`config.mk`:
```
export PLATFORM = asap7
export DESIGN_NAME = ram_arbiter
export DESIGN_NICKNAME = d
export VERILOG_FILES = /design/src/rtl/ram_arbiter.sv
export SDC_FILE = /design/constraint.sdc
export NUM_CORES = 1
export LEC_CHECK = 0
export BUFFER_PORTS_ARGS = -buffer_cell BUFx3_ASAP7_75t_R
export CAP_MARGIN = 25
export CORE_UTILIZATION = 55
export CORNER = TC
export CTS_CLUSTER_SIZE = 16
export DETAILED_ROUTE_END_ITERATION = 12
export PLACE_DENSITY_LB_ADDON = 0.15
export SLEW_MARGIN = 40
export SYNTH_ARGS = -nofsm -noshare
export SYNTH_HDL_FRONTEND = slang
export SYNTH_SLANG_ARGS = --single-unit
```
`constraint.sdc`:
```
# times in ps, capacitances in fF
create_clock -name i_clk -period 490 [get_ports i_clk]
set_input_delay 0 -clock i_clk [delete_from_list [all_inputs] [get_ports i_clk]]
set_output_delay 0 -clock i_clk [all_outputs]
set_load 1 [all_outputs]
```
`src/rtl/ram_arbiter.sv`:
```
// Two-port arbiter sharing one registered-read RAM; write acks 2 cycles and read acks 3 cycles after the grant edge, with one IDLE cycle between grants.
// Port 0 has fixed priority by default; define ARB_ROUND_ROBIN_EN to alternate grants when both ports request.
module ram_arbiter #(
  parameter int DATA_WIDTH = 32,
  parameter int ADDR_WIDTH = 8
) (
  input  logic                  i_clk,
  input  logic                  i_rst,
  input  logic                  i_req0,
  input  logic                  i_req1,
  input  logic                  i_we0,
  input  logic                  i_we1,
  input  logic [ADDR_WIDTH-1:0] i_addr0,
  input  logic [ADDR_WIDTH-1:0] i_addr1,
  input  logic [DATA_WIDTH-1:0] i_wdata0,
  input  logic [DATA_WIDTH-1:0] i_wdata1,
  output logic                  o_ack0,
  output logic                  o_ack1,
  output logic [DATA_WIDTH-1:0] o_rdata0,
  output logic [DATA_WIDTH-1:0] o_rdata1,
  output logic [ADDR_WIDTH-1:0] o_ram_addr,
  output logic [DATA_WIDTH-1:0] o_ram_data,
  output logic                  o_ram_we,
  input  logic [DATA_WIDTH-1:0] i_ram_data,
  output logic                  o_busy,
  output logic                  o_owner
);

  typedef enum logic [1:0] {IDLE, ISSUE, CAPTURE, ACK} state_t;

  state_t state_q, state_d;
  logic   we_q;
  logic   gnt_vld;
  logic   gnt_sel;

  assign gnt_vld = i_req0 | i_req1;

`ifdef ARB_ROUND_ROBIN_EN
  logic last_q;

  // On contention grant the port that did not win last time.
  assign gnt_sel = (i_req0 & i_req1) ? ~last_q : i_req1;

  always_ff @(posedge i_clk or posedge i_rst) begin
    if (i_rst) begin
      last_q <= 1'b1;
    end else if (state_q == IDLE && gnt_vld) begin
      last_q <= gnt_sel;
    end
  end
`else
  assign gnt_sel = ~i_req0;
`endif

  always_ff @(posedge i_clk or posedge i_rst) begin
    if (i_rst) begin
      state_q <= IDLE;
    end else begin
      state_q <= state_d;
    end
  end

  always_comb begin
    state_d  = state_q;
    o_busy   = 1'b0;
    o_ram_we = 1'b0;
    o_ack0   = 1'b0;
    o_ack1   = 1'b0;
    case (state_q)
      IDLE: begin
        if (gnt_vld) state_d = ISSUE;
      end
      ISSUE: begin
        o_busy   = 1'b1;
        o_ram_we = we_q;
        state_d  = we_q ? ACK : CAPTURE;
      end
      CAPTURE: begin
        o_busy  = 1'b1;
        state_d = ACK;
      end
      ACK: begin
        o_busy  = 1'b1;
        o_ack0  = ~o_owner;
        o_ack1  = o_owner;
        state_d = IDLE;
      end
      default: state_d = IDLE;
    endcase
  end

  // The RAM address/data registers double as the latched request.
  always_ff @(posedge i_clk or posedge i_rst) begin
    if (i_rst) begin
      o_owner    <= 1'b0;
      we_q       <= 1'b0;
      o_ram_addr <= '0;
      o_ram_data <= '0;
      o_rdata0   <= '0;
      o_rdata1   <= '0;
    end else begin
      if (state_q == IDLE && gnt_vld) begin
        o_owner    <= gnt_sel;
        we_q       <= gnt_sel ? i_we1 : i_we0;
        o_ram_addr <= gnt_sel ? i_addr1 : i_addr0;
        o_ram_data <= gnt_sel ? i_wdata1 : i_wdata0;
      end
      if (state_q == CAPTURE) begin
        if (o_owner) o_rdata1 <= i_ram_data;
        else         o_rdata0 <= i_ram_data;
      end
    end
  end

endmodule

```
`asap7_excerpts/config.mk`:
```
# Some lines of asap7/config.mk
# The design's config.mk overrides what is set with ?=.
export DONT_USE_CELLS          = *x1p*_ASAP7* *xp*_ASAP7*
export DONT_USE_CELLS          += SDF* ICG*
export PLACE_DENSITY ?= 0.60
export MIN_ROUTING_LAYER       ?= M2
export MIN_CLK_ROUTING_LAYER   ?= M4
export MAX_ROUTING_LAYER       ?= M7
```
`asap7_excerpts/tech.lef`:
```
# Some lines of asap7/lef/asap7_tech_1x_201209.lef
LAYER M2
  TYPE ROUTING ;
  DIRECTION HORIZONTAL ;
  WIDTH 0.018 ;
  PITCH 0.045 0.036 ;
END M2
LAYER M3
  TYPE ROUTING ;
  DIRECTION VERTICAL ;
  PITCH 0.036 ;
  WIDTH 0.018 ;
END M3
LAYER M4
  TYPE ROUTING ;
  DIRECTION HORIZONTAL ;
  PITCH 0.048 ;
  WIDTH 0.024 ;
END M4
LAYER M5
  TYPE ROUTING ;
  DIRECTION VERTICAL ;
  PITCH 0.048 ;
  WIDTH 0.024 ;
END M5
LAYER M6
  TYPE ROUTING ;
  DIRECTION HORIZONTAL ;
  PITCH 0.064 ;
  WIDTH 0.032 ;
END M6
LAYER M7
  TYPE ROUTING ;
  DIRECTION VERTICAL ;
  PITCH 0.064 ;
  WIDTH 0.032 ;
  TYPE ROUTING ;
  DIRECTION VERTICAL ;
END M7
# Some lines of asap7/lef/asap7sc7p5t_28_R_1x_220121a.lef
SITE asap7sc7p5t
  CLASS CORE ;
  SIZE 0.054 BY 0.270 ;
END asap7sc7p5t
```
`asap7_excerpts/setRC.tcl`:
```
# Some lines of asap7/setRC.tcl
# kohm/um and fF/um, for estimates until the routed wires are extracted.
set_layer_rc -layer M2 -resistance 4.62311E-02 -capacitance 1.84542E-01
set_layer_rc -layer M3 -resistance 3.63251E-02 -capacitance 1.53955E-01
set_layer_rc -layer M4 -resistance 2.03083E-02 -capacitance 1.89434E-01
set_layer_rc -layer M5 -resistance 1.93005E-02 -capacitance 1.71593E-01
set_layer_rc -layer M6 -resistance 1.18619E-02 -capacitance 1.76146E-01
set_layer_rc -layer M7 -resistance 1.25311E-02 -capacitance 1.47030E-01
set_wire_rc -signal -resistance 3.23151E-02 -capacitance 1.73323E-01
set_wire_rc -clock -resistance 5.13971E-02 -capacitance 1.44549E-01
```
`asap7_excerpts/cells.lib`:
```
/* Excerpt of the cell library that the flow read, with its values unchanged. It holds, for a
   selection of cell families, the type with the most instances after synthesis of the first run.
   Some cells of the worst setup path after synthesis of the first run are included. Some of that
   path's arcs have their delay table, with only the index points near the path's slews and loads.
   Of an arc's conditions, only those that set its delay on the path are kept. Further tables are
   examples, with their first few index points only. Units and nominal conditions, the same in each
   file, are given once. Other cells, attributes and tables are omitted. */
/* asap7/lib/NLDM/asap7sc7p5t_AO_RVT_TT_nldm_211120.lib.gz */
library (asap7sc7p5t_AO_RVT_TT_nldm_211120) {
  delay_model : table_lookup;
  capacitive_load_unit (1,ff);
  leakage_power_unit : "1pW";
  time_unit : "1ps";
  voltage_unit : "1V";
  nom_temperature : 25;
  nom_voltage : 0.7;
  operating_conditions (PVT_0P7V_25C) {
    process : 1;
    temperature : 25;
    voltage : 0.7;
  }
  lu_table_template (delay_template_7x7_x1) {
    variable_1 : input_net_transition;
    variable_2 : total_output_net_capacitance;
  }
  power_lut_template (power_template_7x7_x1) {
    variable_1 : input_transition_time;
    variable_2 : total_output_net_capacitance;
  }
  cell (AOI21x1_ASAP7_75t_R) {
    area : 0.11664;
    leakage_power () {
      value : 126.959;
    }
    pin (Y) {
      direction : output;
      function : "(!A1 * !B) + (!A2 * !B)";
      max_capacitance : 23.04;
      timing () {
        related_pin : "A2";
        timing_sense : negative_unate;
        timing_type : combinational;
        cell_rise (delay_template_7x7_x1) {
          index_1 ("20, 40");
          index_2 ("0.36, 0.72");
          values ( \
            "12.4691, 14.1163", \
            "15.6743, 17.6764" \
          );
        }
      }
      internal_power () {
        related_pin : "B";
        when : "(!A1 * !A2)";
        rise_power (power_template_7x7_x1) {
          index_1 ("5, 10");
          index_2 ("0.36, 0.72, 1.44");
          values ( \
            "0.253657, 0.257604, 0.26242", \
            "0.247912, 0.252821, 0.257262" \
          );
        }
      }
    }
    pin (A1) {
      direction : input;
      capacitance : 1.11252;
    }
    pin (A2) {
      direction : input;
      capacitance : 0.963289;
    }
    pin (B) {
      direction : input;
      capacitance : 1.13437;
    }
  }
}
/* asap7/lib/NLDM/asap7sc7p5t_INVBUF_RVT_TT_nldm_220122.lib.gz */
library (asap7sc7p5t_INVBUF_RVT_TT_nldm_211120) {
  lu_table_template (delay_template_7x7_x1) {
    variable_1 : input_net_transition;
    variable_2 : total_output_net_capacitance;
  }
  cell (BUFx2_ASAP7_75t_R) {
    area : 0.0729;
    pin (Y) {
      direction : output;
      function : "A";
      max_capacitance : 92.16;
      timing () {
        related_pin : "A";
        timing_sense : positive_unate;
        timing_type : combinational;
        cell_fall (delay_template_7x7_x1) {
          index_1 ("10, 20, 40");
          index_2 ("2.88, 5.76, 11.52");
          values ( \
            "23.2247, 28.4881, 38.1668", \
            "26.8191, 32.0155, 41.7962", \
            "33.4216, 38.7057, 48.4234" \
          );
        }
      }
    }
    pin (A) {
      direction : input;
      capacitance : 0.534279;
    }
  }
  cell (BUFx3_ASAP7_75t_R) {
    area : 0.08748;
    pin (Y) {
      direction : output;
      function : "A";
      max_capacitance : 92.16;
      timing () {
        related_pin : "A";
        timing_sense : positive_unate;
        timing_type : combinational;
        cell_rise (delay_template_7x7_x1) {
          index_1 ("20, 40, 80");
          index_2 ("1.44, 2.88, 5.76");
          values ( \
            "20.3993, 22.7706, 26.961", \
            "25.6271, 28.069, 32.3295", \
            "32.6833, 35.2581, 39.5581" \
          );
        }
      }
    }
    pin (A) {
      direction : input;
      capacitance : 0.62959;
    }
  }
  cell (INVx1_ASAP7_75t_R) {
    area : 0.04374;
    leakage_power () {
      value : 51.1588;
    }
    pin (Y) {
      direction : output;
      function : "!A";
      max_capacitance : 46.08;
    }
    pin (A) {
      direction : input;
      capacitance : 0.619928;
    }
  }
}
/* asap7/lib/NLDM/asap7sc7p5t_OA_RVT_TT_nldm_211120.lib.gz */
library (asap7sc7p5t_OA_RVT_TT_nldm_211120) {
  lu_table_template (delay_template_7x7_x1) {
    variable_1 : input_net_transition;
    variable_2 : total_output_net_capacitance;
  }
  cell (OA211x2_ASAP7_75t_R) {
    area : 0.11664;
    leakage_power () {
      value : 158.446;
    }
    pin (Y) {
      direction : output;
      function : "(A1 * B * C) + (A2 * B * C)";
      max_capacitance : 92.16;
    }
    pin (A1) {
      direction : input;
      capacitance : 0.488092;
    }
    pin (A2) {
      direction : input;
      capacitance : 0.516908;
    }
    pin (B) {
      direction : input;
      capacitance : 0.393812;
    }
    pin (C) {
      direction : input;
      capacitance : 0.404454;
    }
  }
  cell (OAI21x1_ASAP7_75t_R) {
    area : 0.11664;
    pin (Y) {
      direction : output;
      function : "(!A1 * !A2) + (!B)";
      max_capacitance : 46.08;
      timing () {
        related_pin : "B";
        timing_sense : negative_unate;
        timing_type : combinational;
        when : "(!A1 * A2)";
        cell_fall (delay_template_7x7_x1) {
          index_1 ("10, 20, 40");
          index_2 ("1.44, 2.88, 5.76, 11.52");
          values ( \
            "11.8825, 16.1018, 24.424, 40.7615", \
            "15.0063, 19.373, 27.5656, 44.0847", \
            "19.4435, 25.0625, 34.3845, 50.7779" \
          );
        }
      }
    }
    pin (A1) {
      direction : input;
      capacitance : 1.1124;
    }
    pin (A2) {
      direction : input;
      capacitance : 0.952497;
    }
    pin (B) {
      direction : input;
      capacitance : 1.25069;
    }
  }
}
/* asap7/lib/NLDM/asap7sc7p5t_SEQ_RVT_TT_nldm_220123.lib */
library (asap7sc7p5t_SEQ_RVT_TT_nldm_220123) {
  lu_table_template (delay_template_7x7) {
    variable_1 : input_net_transition;
    variable_2 : total_output_net_capacitance;
  }
  power_lut_template (passive_power_template_7x1) {
    variable_1 : input_transition_time;
  }
  cell (DFFASRHQNx1_ASAP7_75t_R) {
    area : 0.37908;
    leakage_power () {
      value : 288.555;
    }
    pin (QN) {
      direction : output;
      function : "IQN";
      max_capacitance : 46.08;
      timing () {
        related_pin : "CLK";
        timing_sense : non_unate;
        timing_type : rising_edge;
        cell_rise (delay_template_7x7) {
          index_1 ("5, 10");
          index_2 ("1.44, 2.88");
          values ( \
            "56.4726, 65.0016", \
            "58.1956, 66.7304" \
          );
        }
      }
    }
    pin (CLK) {
      direction : input;
      capacitance : 0.462899;
      internal_power () {
        when : "(!D * !RESETN * !SETN * !QN)";
        rise_power (passive_power_template_7x1) {
          index_1 ("5, 10");
          values ( \
            "0.267014, 0.264108" \
          );
        }
      }
    }
    pin (D) {
      direction : input;
      capacitance : 0.561679;
    }
    pin (RESETN) {
      direction : input;
      capacitance : 0.73979;
    }
    pin (SETN) {
      direction : input;
      capacitance : 1.07945;
    }
    ff (IQN,IQNN) {
      clear : "!SETN";
      clocked_on : "CLK";
      next_state : "!D";
      preset : "!RESETN";
    }
  }
}
/* asap7/lib/NLDM/asap7sc7p5t_SIMPLE_RVT_TT_nldm_211120.lib.gz */
library (asap7sc7p5t_SIMPLE_RVT_TT_nldm_211120) {
  lu_table_template (delay_template_7x7_x1) {
    variable_1 : input_net_transition;
    variable_2 : total_output_net_capacitance;
  }
  cell (AND2x2_ASAP7_75t_R) {
    area : 0.08748;
    pin (Y) {
      direction : output;
      function : "(A * B)";
      max_capacitance : 92.16;
      timing () {
        related_pin : "B";
        timing_sense : positive_unate;
        timing_type : combinational;
        cell_rise (delay_template_7x7_x1) {
          index_1 ("20, 40, 80");
          index_2 ("1.44, 2.88, 5.76");
          values ( \
            "24.0901, 27.6689, 33.958", \
            "29.1856, 32.8519, 39.2134", \
            "35.9253, 39.6315, 46.0417" \
          );
        }
      }
    }
    pin (A) {
      direction : input;
      capacitance : 0.483326;
    }
    pin (B) {
      direction : input;
      capacitance : 0.526322;
    }
  }
}
```
---- The excerpt's cells in the synthesized netlist of the first run ----
cells by type
  cell                           count  total area (µm²)
  INVx1                          184    8.048
  DFFASRHQNx1                    108    40.941
  AOI21x1                        73     8.515
  OA211x2                        42     4.899
  BUFx2                          34     2.479
  BUFx3                          5      0.437
  OAI21x1                        1      0.117
  AND2x2                         1      0.087
  types not in the excerpt (12)  156    15.411
  total                          604    80.934

---- Cell delays on the worst setup path before layout of the first run ----
Ideal clock, no wire load.
launch
  kind .................................... register to register
  clock arrival at the launching flip-flop .. 0.0 ps
arcs
  cell         arc        transitions   slew at the input (ps)  load (fF)  arc delay (ps)  output arrival (ps)
  DFFASRHQNx1  CLK -> QN  rise -> rise  0.0                     1.65       56.0            56.0
  BUFx3        A -> Y     rise -> rise  28.3                    5.52       28.8            84.8
  AND2x2       B -> Y     rise -> rise  20.6                    2.44       26.7            111.6
  OAI21x1      B -> Y     rise -> fall  16.2                    3.10       18.7            130.3
  BUFx2        A -> Y     fall -> fall  25.3                    9.62       40.3            170.7
  AOI21x1      A2 -> Y    fall -> rise  36.4                    0.56       16.2            186.9
end of the path
  arrival time ............................ 186.9 ps
  data required time ...................... 464.2 ps
  path slack .............................. 277.3 ps

==> impl_summary.txt, run 1 <==
----------------------------------------------------
[Route]
  Total Routed Length ... 2653 um
  Detail-routed net length per standard cell ... ~2.1 um
  Vias after detailed routing ... a little over 8k
  Number of remaining DRC errors ... 0
  DR vias/cell ... between 6 and 7
  Number of nets still failing antenna checks after routing ... 0
  Iter 0 DRT Violations ... around 230
  Drt first pass iters ... 4

[Global routing]
  Global route total overflow ... 0
  Largest net degree at the start of global routing ... 80
  Overall global routing resource usage ... between 10% and 20%
  Global-route track usage on M3 ... between 30% and 40%
  Via count of the first global-routing pass ... between 7k and 8k
  Wire length of the first global-routing pass ... between 3000 and 4000 um
  M2 global-route usage ... a little under a third
  M4 Resource Use GR ... 6.131%
  Most Used Layer, Global Route ... M3

[Floorplanning]
  Boundary Pins ... roughly 230
  Horiz. Die Dim ... roughly 14 um
  Vertical die dimension ... between 10 and 15 um
  Starting density of the core ... 56.32%
  Floorplan die area ... 199.7 sq um
  Total number of placement rows ... 44
  Floorplan Core Area ... between 100 and 150 sq um

[Clock network]
  Post-CTS Setup Repair Bufs ... 0
  CTS H-tree lvls ... 3
  Source-to-sink clock delay at the later pin of the worst-skew pair ... ~67 ps
  Clock-pin slew reported for the worst setup and hold paths after clock tree synthesis ... between 20 and 30 ps
  Buffer cell driving the clock tree root ... BUFx4_ASAP7_75t_R
  CTS tree ... built
  Maximum buffer depth of the clock tree ... 2
  Number of CTS-inserted buffers ... 9
  Clock sink count ... about 110

[Critical path]
  Classification of the worst setup path ... reg2reg
  Master of the slowest instance on the critical path ... DFFASRHQNx1_ASAP7_75t_R
  Critical path cell sequence ... OA211x2 -> OA211x2 -> BUFx2 -> AOI21x1 -> BUFx2
  Arrival time of the worst setup path ... 426 ps
  Critical R2R Launch ... state_q[1]
  Crit path capture ... o_ram_data[13]
  CP required ... roughly 540 ps
  Slowest cell delay on critical path ... roughly 110 ps
  Highest fanout seen on the critical path ... 41
  R2r setup slk ... 115 ps
  Startpoint types ... flip-flop
  Cell count of the worst reg-to-reg path ... 5
  Worst Setup SP ... state_q[1]
  RR Endpoint ... o_ram_data[13]
  Category of the worst setup path capture point ... flip-flop

[Timing]
  Setup TNS ... 0 ps
  Setup Skew ... around 4.6 ps
  Actual transition at the worst max-transition pin ... between 150 and 200 ps
  Number of failing hold endpoints at the final stage ... 0
  Fmax achieved ... about 2.7 GHz
  Final Cycle Share ... around 77%
  Unrepaired setup endpoints after global routing ... false
  Fin. max-slew vios ... 0
  Setup violation total in the final timing report ... 0
  Final worst-path setup slack ... about 110 ps
  Post-route worst hold slack ... ~1.4 ps
  Final worst path period need ... between 300 and 400 ps
  Worst slew margin relative to its limit ... 47.42%

[Placement]
  Final GP Congestion ... 0.5557
  Half-perimeter wire length after placement ... 1423 um
  Pre-CTS setup slack ... around 180 ps
  Buffers on Ports ... ~230

[Pwr]
  Leakage component of the power ... just under 100 nW
  Worst vdd ir ... roughly 4.2 mV
  Pint ... about 0.97 mW
  Sequential share of power ... 36.2%
  Net load switching power ... roughly 0.57 mW
  P per Cell Area ... about 12000 nW/um^2
  Part of the power in combinational logic ... 54.3%
  Switching part of the total power ... between 30% and 40%
  Clk network pwr share ... under 10%

[Layout]
  Synthesis-to-finish area growth ... 57.92%
  Seq. cell area ... between 40 and 50 sq um
  Nets@finish ... 1309
  Multi-input gate area in the final layout ... around 28 sq um
  Final antenna diode count ... 0
  Filler cell count ... just under 500
  Layout cell share with drive strength beyond 1 ... approximately half

[Synth]
  Yosys top cell by area ... DFFASRHQNx1_ASAP7_75t_R
  Count of yosys warnings during synthesis ... 1
  Main area contributors after synthesis ... DFFASRHQNx1_ASAP7_75t_R (51%), AOI21x1_ASAP7_75t_R (11%), INVx1_ASAP7_75t_R (9.9%)
  Register area share after synthesis ... between 50% and 60%
  Number of library cell types mapped by synthesis ... 20
  Cell area after synthesis ... 80.93 sq um
  Share of the synthesized area in the top cell type ... about half
  Most instantiated flip-flop cell in the synthesis netlist ... DFFASRHQNx1_ASAP7_75t_R
  Post-synth top cells ... INVx1_ASAP7_75t_R (184), DFFASRHQNx1_ASAP7_75t_R (108), AOI21x1_ASAP7_75t_R (73)
  Average size of a mapped cell ... between 0.1 and 0.15 sq um
  Register bit count reported by yosys ... roughly 110
  Top-count cell post-synth ... INVx1_ASAP7_75t_R
  Synthesized netlist cell count ... ~600
  Post-synthesis async set-or-reset flop share ... 100.0%

[Hold path]
  Number of cells traversed by the worst hold path ... 6
  Min-delay worst type ... in2reg

[Run status]
  Outcome ... completed

[Run]
  Max_cap viols ... 0

----------------------------------------------------
## cell families after synthesis
group | synth area share [%]
xor gates and xnor gates | 0.1982
AOI/OAI and AO/OA | 21.10
buffers and inverters | 14.81
other | 0.05404
and+or+nand+nor | 13.26
DFF | 50.59
## layout by cell type (no fill, tap or decap), drive strengths merged, types with 2 or more instances in the layout
cell type | Yosys | routed
NAND2 | 41 | 41
BUF | 46 | 529
OA211 | 42 | 42
AND3 | 3 | 3
AND4 | 32 | 32
DFFASRHQN | 108 | 108
INV | 185 | 187
OR3 | 3 | 3
AOI21 | 73 | 73
OR4 | 32 | 32
OA21 | 33 | 33
TIEHI | 1 | 108
AO21 | 2 | 2
## critical path, delay by kind of cell, from the launching register on
family | cells | cell delay [ps]
buffers and inverters | 2 | 48
AOI/OAI and AO/OA | 3 | 187
DFF | 1 | 111
## power by group through the flow
stage / Clock, mW / Sequential (mW) / Combinational (mW)
2_1_floorplan: 0 / 0.546 / 0.457
3_3_place_gp: 0 / 0.558 / 0.677
3_5_place_dp: 0 / 0.561 / 0.693
4_1_cts: 0.146 / 0.552 / 0.800
5_1_grt: 0.154 / 0.563 / 0.868
6_report: 0.148 / 0.557 / 0.836
## layer usage
| layer | vias to the layer above | part of all wire, % | routed length [um] |
|---|---|---|---|
| M1 | 2976 | - | - |
| M2 | 4194 | 27 | 728 |
| M3 | 942 | 50 | 1329 |
| M4 | 173 | 16 | 420 |
| M5 | 0 | 6.6 | 175 |
| M6 | 0 | 0 | 0 |
| M7 | - | 0 | 0 |
## state kept, by name, indices dropped and copies added (netlist names)
name        flops
o_ram_data     32
o_rdata0       32
o_rdata1       32
o_ram_addr      8
state_q         2
o_owner         1
we_q            1
## cell type report
class | instances | share of cell area [%]
clock buffer | 14 | 1.266
clock inverter | 2 | 0.1483
inverter | 185 | 6.377
multi-input combinational | 264 | 21.88
sequential | 108 | 32.03
tap | 88 | 2.008
tie | 108 | 3.696
timing repair buffer | 515 | 32.59
## through the flow
stage               total power [mW]  std cells  instance area [sq um]  util, %
floorplan                      1.003        711                  85.61        -
detailed placement             1.254        991                  105.3    73.29
finish                         1.542       1284                  127.8    88.94
global placement               1.236        988                  104.9    72.99
CTS                            1.499       1210                  121.9    84.84
global route                   1.586       1284                  127.8    88.94
## what timing repair did
action	4_1_cts	5_1_grt
hold endpoints to repair	185	94
resized for setup	0	0
hold buffers	203	72
setup endpoints to repair	0	0
## worst min-delay path by stage
stage                         from        endpoint  slack [ps]
floorplan                   i_req1   o_ram_addr[6]          15
global placement        i_addr1[6]   o_ram_addr[6]          41
detailed placement    i_wdata1[16]  o_ram_data[16]          42
CTS                 i_ram_data[14]    o_rdata0[14]         -29
global route          i_wdata0[26]  o_ram_data[26]        -0.1
finish                i_wdata0[21]  o_ram_data[21]           1
Power figures use the tool's default switching activity.
==> run 2, diff against run 1 <==
- CORE_UTILIZATION: 55 -> 52
- clock period: 490 -> 380 ps (I/O delays scaled with it)
==> impl_summary.txt, run 2 (synthesized netlist as in run 1, its figures left out) <==
----------------------------------------------------
[Clock network]
  Source-to-sink clock delay at the later pin of the worst-skew pair ... around 67 ps
  CTS H-tree lvls ... 3
  CTS tree ... built
  Buffer cell driving the clock tree root ... BUFx4_ASAP7_75t_R
  Post-cts sizing count ... 0
  Clock-pin slew reported for the worst setup and hold paths after clock tree synthesis ... approximately 31 ps
  Number of CTS-inserted buffers ... 9
  Maximum buffer depth of the clock tree ... 2
  Clock sink count ... 108

[Floorplanning]
  Horiz. Die Dim ... 14.48 um
  Floorplan Core Area ... between 150 and 200 sq um
  Vertical die dimension ... between 10 and 15 um
  Starting density of the core ... 53.63%
  Total number of placement rows ... 45
  Floorplan die area ... between 200 and 250 sq um
  Boundary Pins ... roughly 230

[Layout]
  Largest registers in the final layout ... o_ram_data (32), o_rdata0 (32), o_rdata1 (32)
  Layout cell share with drive strength beyond 1 ... 52.12%
  Most common cell after layout, fill and taps aside ... BUFx2_ASAP7_75t_R
  Most frequent cells in the layout ... BUFx2_ASAP7_75t_R (305), BUFx3_ASAP7_75t_R (232), INVx1_ASAP7_75t_R (183), DFFASRHQNx1_ASAP7_75t_R (108), TIEHIx1_ASAP7_75t_R (108)
  Filler cell count ... 516
  Final antenna diode count ... 0
  Nets@finish ... ~1.3k
  Synthesis-to-finish area growth ... 60.80%

[Critical path]
  CP required ... ~430 ps
  Arrival time of the worst setup path ... about 380 ps
  R2r setup slk ... 53 ps
  Category of the worst setup path capture point ... flip-flop
  Critical R2R Launch ... state_q[1]
  Highest fanout seen on the critical path ... 41
  Startpoint types ... flip-flop
  Classification of the worst setup path ... reg2reg
  Worst Setup SP ... state_q[1]

[Route]
  DR vias/cell ... ~6.5
  Total Routed Length ... roughly 2800 um
  Drt first pass iters ... 4
  Number of nets still failing antenna checks after routing ... 0
  Detail-routed net length per standard cell ... 2.142 um
  WL M2 ... between 700 and 800 um
  Vias after detailed routing ... 8575
  Number of remaining DRC errors ... 0
  M3 routed wirelength ... ~1400 um
  M4 routed wirelength ... 422 um
  Iter 0 DRT Violations ... approximately 220

[Pwr]
  P per Cell Area ... between 15000 and 20000 nW/um^2
  Sequential share of power ... 35.5%
  Net load switching power ... 0.7500 mW
  Worst vdd ir ... between 6 and 7 mV
  Leakage component of the power ... 101.1 nW
  Clk network pwr share ... about a tenth
  Pint ... between 1 and 1.5 mW
  Part of the power in combinational logic ... a little over half
  Switching part of the total power ... between 30% and 40%

[Global routing]
  Wire length of the first global-routing pass ... about 3700 um
  Overall global routing resource usage ... between 10% and 20%
  Largest net degree at the start of global routing ... 83
  Via count of the first global-routing pass ... around 7.4k
  Global route total overflow ... 0

[Hold path]
  Min-delay worst type ... in2reg
  Worst min-delay path startpoint ... i_wdata0[19]

[Timing]
  Unrepaired setup endpoints after global routing ... false
  Actual transition at the worst max-transition pin ... about 260 ps
  Worst slew margin relative to its limit ... between 10% and 20%
  Final Cycle Share ... ~86%
  Fmax achieved ... ~3.1 GHz
  Final worst path period need ... between 300 and 400 ps
  Setup violation total in the final timing report ... 0
  Setup Skew ... just over 5 ps
  Setup TNS ... 0 ps
  Number of failing hold endpoints at the final stage ... 0
  Fin. max-slew vios ... 0
  Final worst-path setup slack ... ~53 ps

[Run]
  Max_cap viols ... 0

[Placement]
  Half-perimeter wire length after placement ... 1436 um
  Pre-CTS setup slack ... ~100 ps
  Final GP Congestion ... 0.5647
  Buffers on Ports ... 226

[Run status]
  Outcome ... completed

----------------------------------------------------
run 2: cell types whose count changed in the layout (fill, tap and decap cells not counted):
cell | before | now
BUFx10_ASAP7_75t_R | 1 | 2
BUFx2_ASAP7_75t_R | 277 | 305
BUFx3_ASAP7_75t_R | 235 | 232
BUFx4f_ASAP7_75t_R | 1 | 0
BUFx6f_ASAP7_75t_R | 2 | 4
BUFx8_ASAP7_75t_R | 2 | 3
INVx3_ASAP7_75t_R | 0 | 3
INVx4_ASAP7_75t_R | 2 | 0
INVx5_ASAP7_75t_R | 1 | 0
run 2: per-layer routing:
layer / vias to the layer above / GRT usage [%] / part of all wire (%)
M1: 3032 / - / -
M2: 4440 / 27.06 / 27
M3: 904 / 28.60 / 51
M4: 199 / 6.281 / 15
M5: 0 / 5.855 / 7.0
M6: 0 / 0 / 0
M7: - / 0 / 0
run 2: what timing repair did:
| action | in CTS | in global routing |
|---|---|---|
| hold endpoints to repair | 169 | 157 |
| hold buffers | 206 | 99 |
| endpoints found under the setup margin | 0 | 0 |
| setup buffers | 0 | 0 |
run 2: final cells by class:
cell class                      instances  area, sq um  share of cell area, %
Clock buffer                           14        1.852                  1.423
Tie cell                              108        4.724                  3.630
Timing Repair Buffer                  543        43.75                  33.62
Inverter                              185        8.136                  6.251
Sequential cell                       108        40.94                  31.46
Clock inverter                          2       0.1458                 0.1120
Tap cell                               90        2.624                  2.017
Multi-Input combinational cell        264        27.96                  21.49
run 2: final timing paths:
| check | end | cells after the start |
|---|---|---|
| min | o_ram_data[19] | 6 |
| max reg2reg | o_ram_data[17] | 5 |
| max in group asynchronous | o_rdata0[17] | 7 |
| min reg2reg | o_rdata0[30] | 1 |
| max | o_ram_data[17] | 5 |
| min in group asynchronous | o_ram_addr[0] | 6 |
run 2: metrics by stage:
stage               hold slack [ps]  area [sq um]  utilization [%]  cells  power [mW]
floorplan                     15.34         85.61                -    711       1.294
global placement              39.15         105.3            69.76    991       1.598
detailed placement            39.07         105.3            69.76    991       1.613
CTS                          -30.18         122.3            81.03   1213       1.945
global route                 -1.726         130.1            86.24   1314       2.070
finish                      0.03036         130.1            86.24   1314       2.016
run 2: power by group through the flow:
stage	clock (mW)	sequential [mW]	combinational [mW]
floorplan	0	0.704	0.590
finish	0.206	0.717	1.09
CTS	0.202	0.709	1.03
global placement	0	0.717	0.881
global route	0.214	0.724	1.13
detailed placement	0	0.720	0.893
run 2: critical path: stages, from the launching register on:
cell and delay, ps:
DFFASRHQNx1_ASAP7_75t_R 85, OA211x2_ASAP7_75t_R 94, OA211x2_ASAP7_75t_R 67, BUFx2_ASAP7_75t_R 24, AOI21x1_ASAP7_75t_R 14, BUFx2_ASAP7_75t_R 23
==> run 3, diff against run 2 <==
- ABC_CLOCK_PERIOD_IN_PS: not set -> 380
- CAP_MARGIN: 25 -> not set
- PLACE_DENSITY: not set -> 0.83
- PLACE_DENSITY_LB_ADDON: 0.15 -> not set
==> impl_summary.txt, run 3 (synthesized netlist as in run 1, its figures left out) <==
----------------------------------------------------
[Critical path]
  Category of the worst setup path capture point ... flip-flop
  Crit path capture ... o_ram_data[28]
  Highest fanout seen on the critical path ... 41
  Startpoint types ... flip-flop
  Critical R2R Launch ... state_q[0]
  Arrival time of the worst setup path ... 415 ps
  Classification of the worst setup path ... reg2reg
  RR Endpoint ... o_ram_data[28]
  R2r setup slk ... around 17 ps
  Worst Setup SP ... state_q[0]
  Cell count of the worst reg-to-reg path ... 5
  CP required ... about 430 ps

[Run]
  Max_cap viols ... 0

[Global routing]
  Overall global routing resource usage ... about 14%
  Global route total overflow ... 0
  Wire length of the first global-routing pass ... 3752 um
  Via count of the first global-routing pass ... roughly 7.3k
  Largest net degree at the start of global routing ... 83

[Route]
  M3 routed wirelength ... between 1000 and 1500 um
  Number of remaining DRC errors ... 0
  WL M2 ... around 730 um
  Iter 0 DRT Violations ... 278
  Vias after detailed routing ... 8517
  Number of nets still failing antenna checks after routing ... 0
  Drt first pass iters ... 4
  Total Routed Length ... about 2700 um
  Top Metal Used ... M5
  DR vias/cell ... 6.511
  M4 routed wirelength ... about 470 um
  Detail-routed net length per standard cell ... between 2 and 2.5 um

[Layout]
  Filler cell count ... roughly 560
  Final antenna diode count ... 0
  Multi-input gate area in the final layout ... approximately 28 sq um
  Most frequent cells in the layout ... BUFx2_ASAP7_75t_R (300), BUFx3_ASAP7_75t_R (234), INVx1_ASAP7_75t_R (183), DFFASRHQNx1_ASAP7_75t_R (108), TIEHIx1_ASAP7_75t_R (108)
  Largest registers in the final layout ... o_ram_data (32), o_rdata0 (32), o_rdata1 (32)
  Synthesis-to-finish area growth ... 59.48%
  Core occupancy in the finished layout ... about 86%
  Seq. cell area ... 40.94 sq um
  Layout cell share with drive strength beyond 1 ... between 50% and 60%
  Nets@finish ... about 1.3k
  Most common cell after layout, fill and taps aside ... BUFx2_ASAP7_75t_R

[Clock network]
  Source-to-sink clock delay at the later pin of the worst-skew pair ... approximately 67 ps
  Clock sink count ... between 100 and 150
  Buffer cell driving the clock tree root ... BUFx4_ASAP7_75t_R
  Post-CTS Setup Repair Bufs ... 0
  Post-cts hold buffer count ... 204
  CTS tree ... built
  Clock-pin slew reported for the worst setup and hold paths after clock tree synthesis ... 33 ps
  Post-cts sizing count ... 0
  Number of CTS-inserted buffers ... 9
  Maximum buffer depth of the clock tree ... 2
  CTS H-tree lvls ... 3

[Floorplanning]
  Floorplan die area ... ~210 sq um
  Starting density of the core ... approximately 54%
  Vertical die dimension ... roughly 14 um
  Floorplan Core Area ... 150.9 sq um
  Boundary Pins ... ~230
  Horiz. Die Dim ... ~14 um
  Total number of placement rows ... 45

[Pwr]
  Worst vdd ir ... 5.481 mV
  Leakage component of the power ... 99.57 nW
  P per Cell Area ... about 15000 nW/um^2

[Hold path]
  Number of cells traversed by the worst hold path ... 6
  Min-delay worst type ... in2reg

[Placement]
  Half-perimeter wire length after placement ... 1396 um
  Final GP Congestion ... 0.5692
  Buffers on Ports ... roughly 230

[Timing]
  Worst slew margin relative to its limit ... around 44%
  Setup Skew ... around 5.2 ps
  Final worst path period need ... between 300 and 400 ps
  Fmax achieved ... between 2 and 3 GHz
  Number of failing hold endpoints at the final stage ... 0
  Unrepaired setup endpoints after global routing ... false
  Setup TNS ... 0 ps
  Setup violation total in the final timing report ... 0
  Actual transition at the worst max-transition pin ... between 150 and 200 ps
  Fin. max-slew vios ... 0
  Final Cycle Share ... about 96%

[Run status]
  Outcome ... completed

----------------------------------------------------
[run 3: changes by cell type in the layout (fill, tap and decap cells not counted)]
cell / previous run / this run
BUFx8_ASAP7_75t_R: 3 / 2
BUFx16f_ASAP7_75t_R: 2 / 0
INVx4_ASAP7_75t_R: 0 / 1
BUFx2_ASAP7_75t_R: 305 / 300
BUFx6f_ASAP7_75t_R: 4 / 3
BUFx3_ASAP7_75t_R: 232 / 234
[run 3: critical path, cell delays in order, from the launching register on]
cell                     delay, ps
DFFASRHQNx1_ASAP7_75t_R        103
OA211x2_ASAP7_75t_R            106
OA211x2_ASAP7_75t_R             67
BUFx2_ASAP7_75t_R               23
AOI21x1_ASAP7_75t_R             14
BUFx2_ASAP7_75t_R               22
[run 3: per-layer routing]
metal | vias up | global-route usage [%]
M7 | - | 0
M6 | 0 | 0
M5 | 0 | 4.538
M4 | 145 | 6.601
M3 | 997 | 28.72
M2 | 4354 | 28.46
M1 | 3021 | -
[run 3: per-stage QoR]
step / setup WS, ps / power [mW] / hold WS [ps] / cells / cell area, sq um
detailed placement: 68.04 / 1.620 / 26.78 / 993 / 105.5
finish: 16.72 / 1.993 / 0.03916 / 1308 / 129.1
global route: 14.80 / 2.050 / -0.9540 / 1308 / 129.1
floorplan: 92.04 / 1.294 / 15.34 / 711 / 85.61
CTS: 35.11 / 1.931 / -33.74 / 1212 / 122.1
global placement: 70.22 / 1.606 / 26.38 / 993 / 105.5
[run 3: cell type report]
cell class / count / area share, %
tap: 90 / 2.033
inverter: 185 / 6.303
tie: 108 / 3.660
multi-input combinational: 264 / 21.66
clock inverter: 3 / 0.1807
clock buffer: 12 / 1.141
sequential: 108 / 31.72
timing repair buffer: 538 / 33.30
[run 3: worst min-delay path by stage]
stage / from / to / slack [ps]
detailed placement: i_rst / o_ram_data[12] / 27
CTS: i_we0 / we_q / -34
global placement: i_rst / o_ram_data[12] / 26
floorplan: i_req1 / o_ram_addr[6] / 15
global route: i_wdata1[5] / o_ram_data[5] / -1
finish: i_wdata1[5] / o_ram_data[5] / 0.04
[run 3: where the power goes]
| group | switching [mW] | internal (mW) | leakage, nW | total [mW] |
|---|---|---|---|---|
| combinational | 0.511 | 0.576 | 77.1 | 1.09 |
| sequential | 0.122 | 0.598 | 20.4 | 0.720 |
| clock | 0.112 | 0.0751 | 2.11 | 0.187 |
| total | 0.744 | 1.25 | 99.6 | 1.99 |
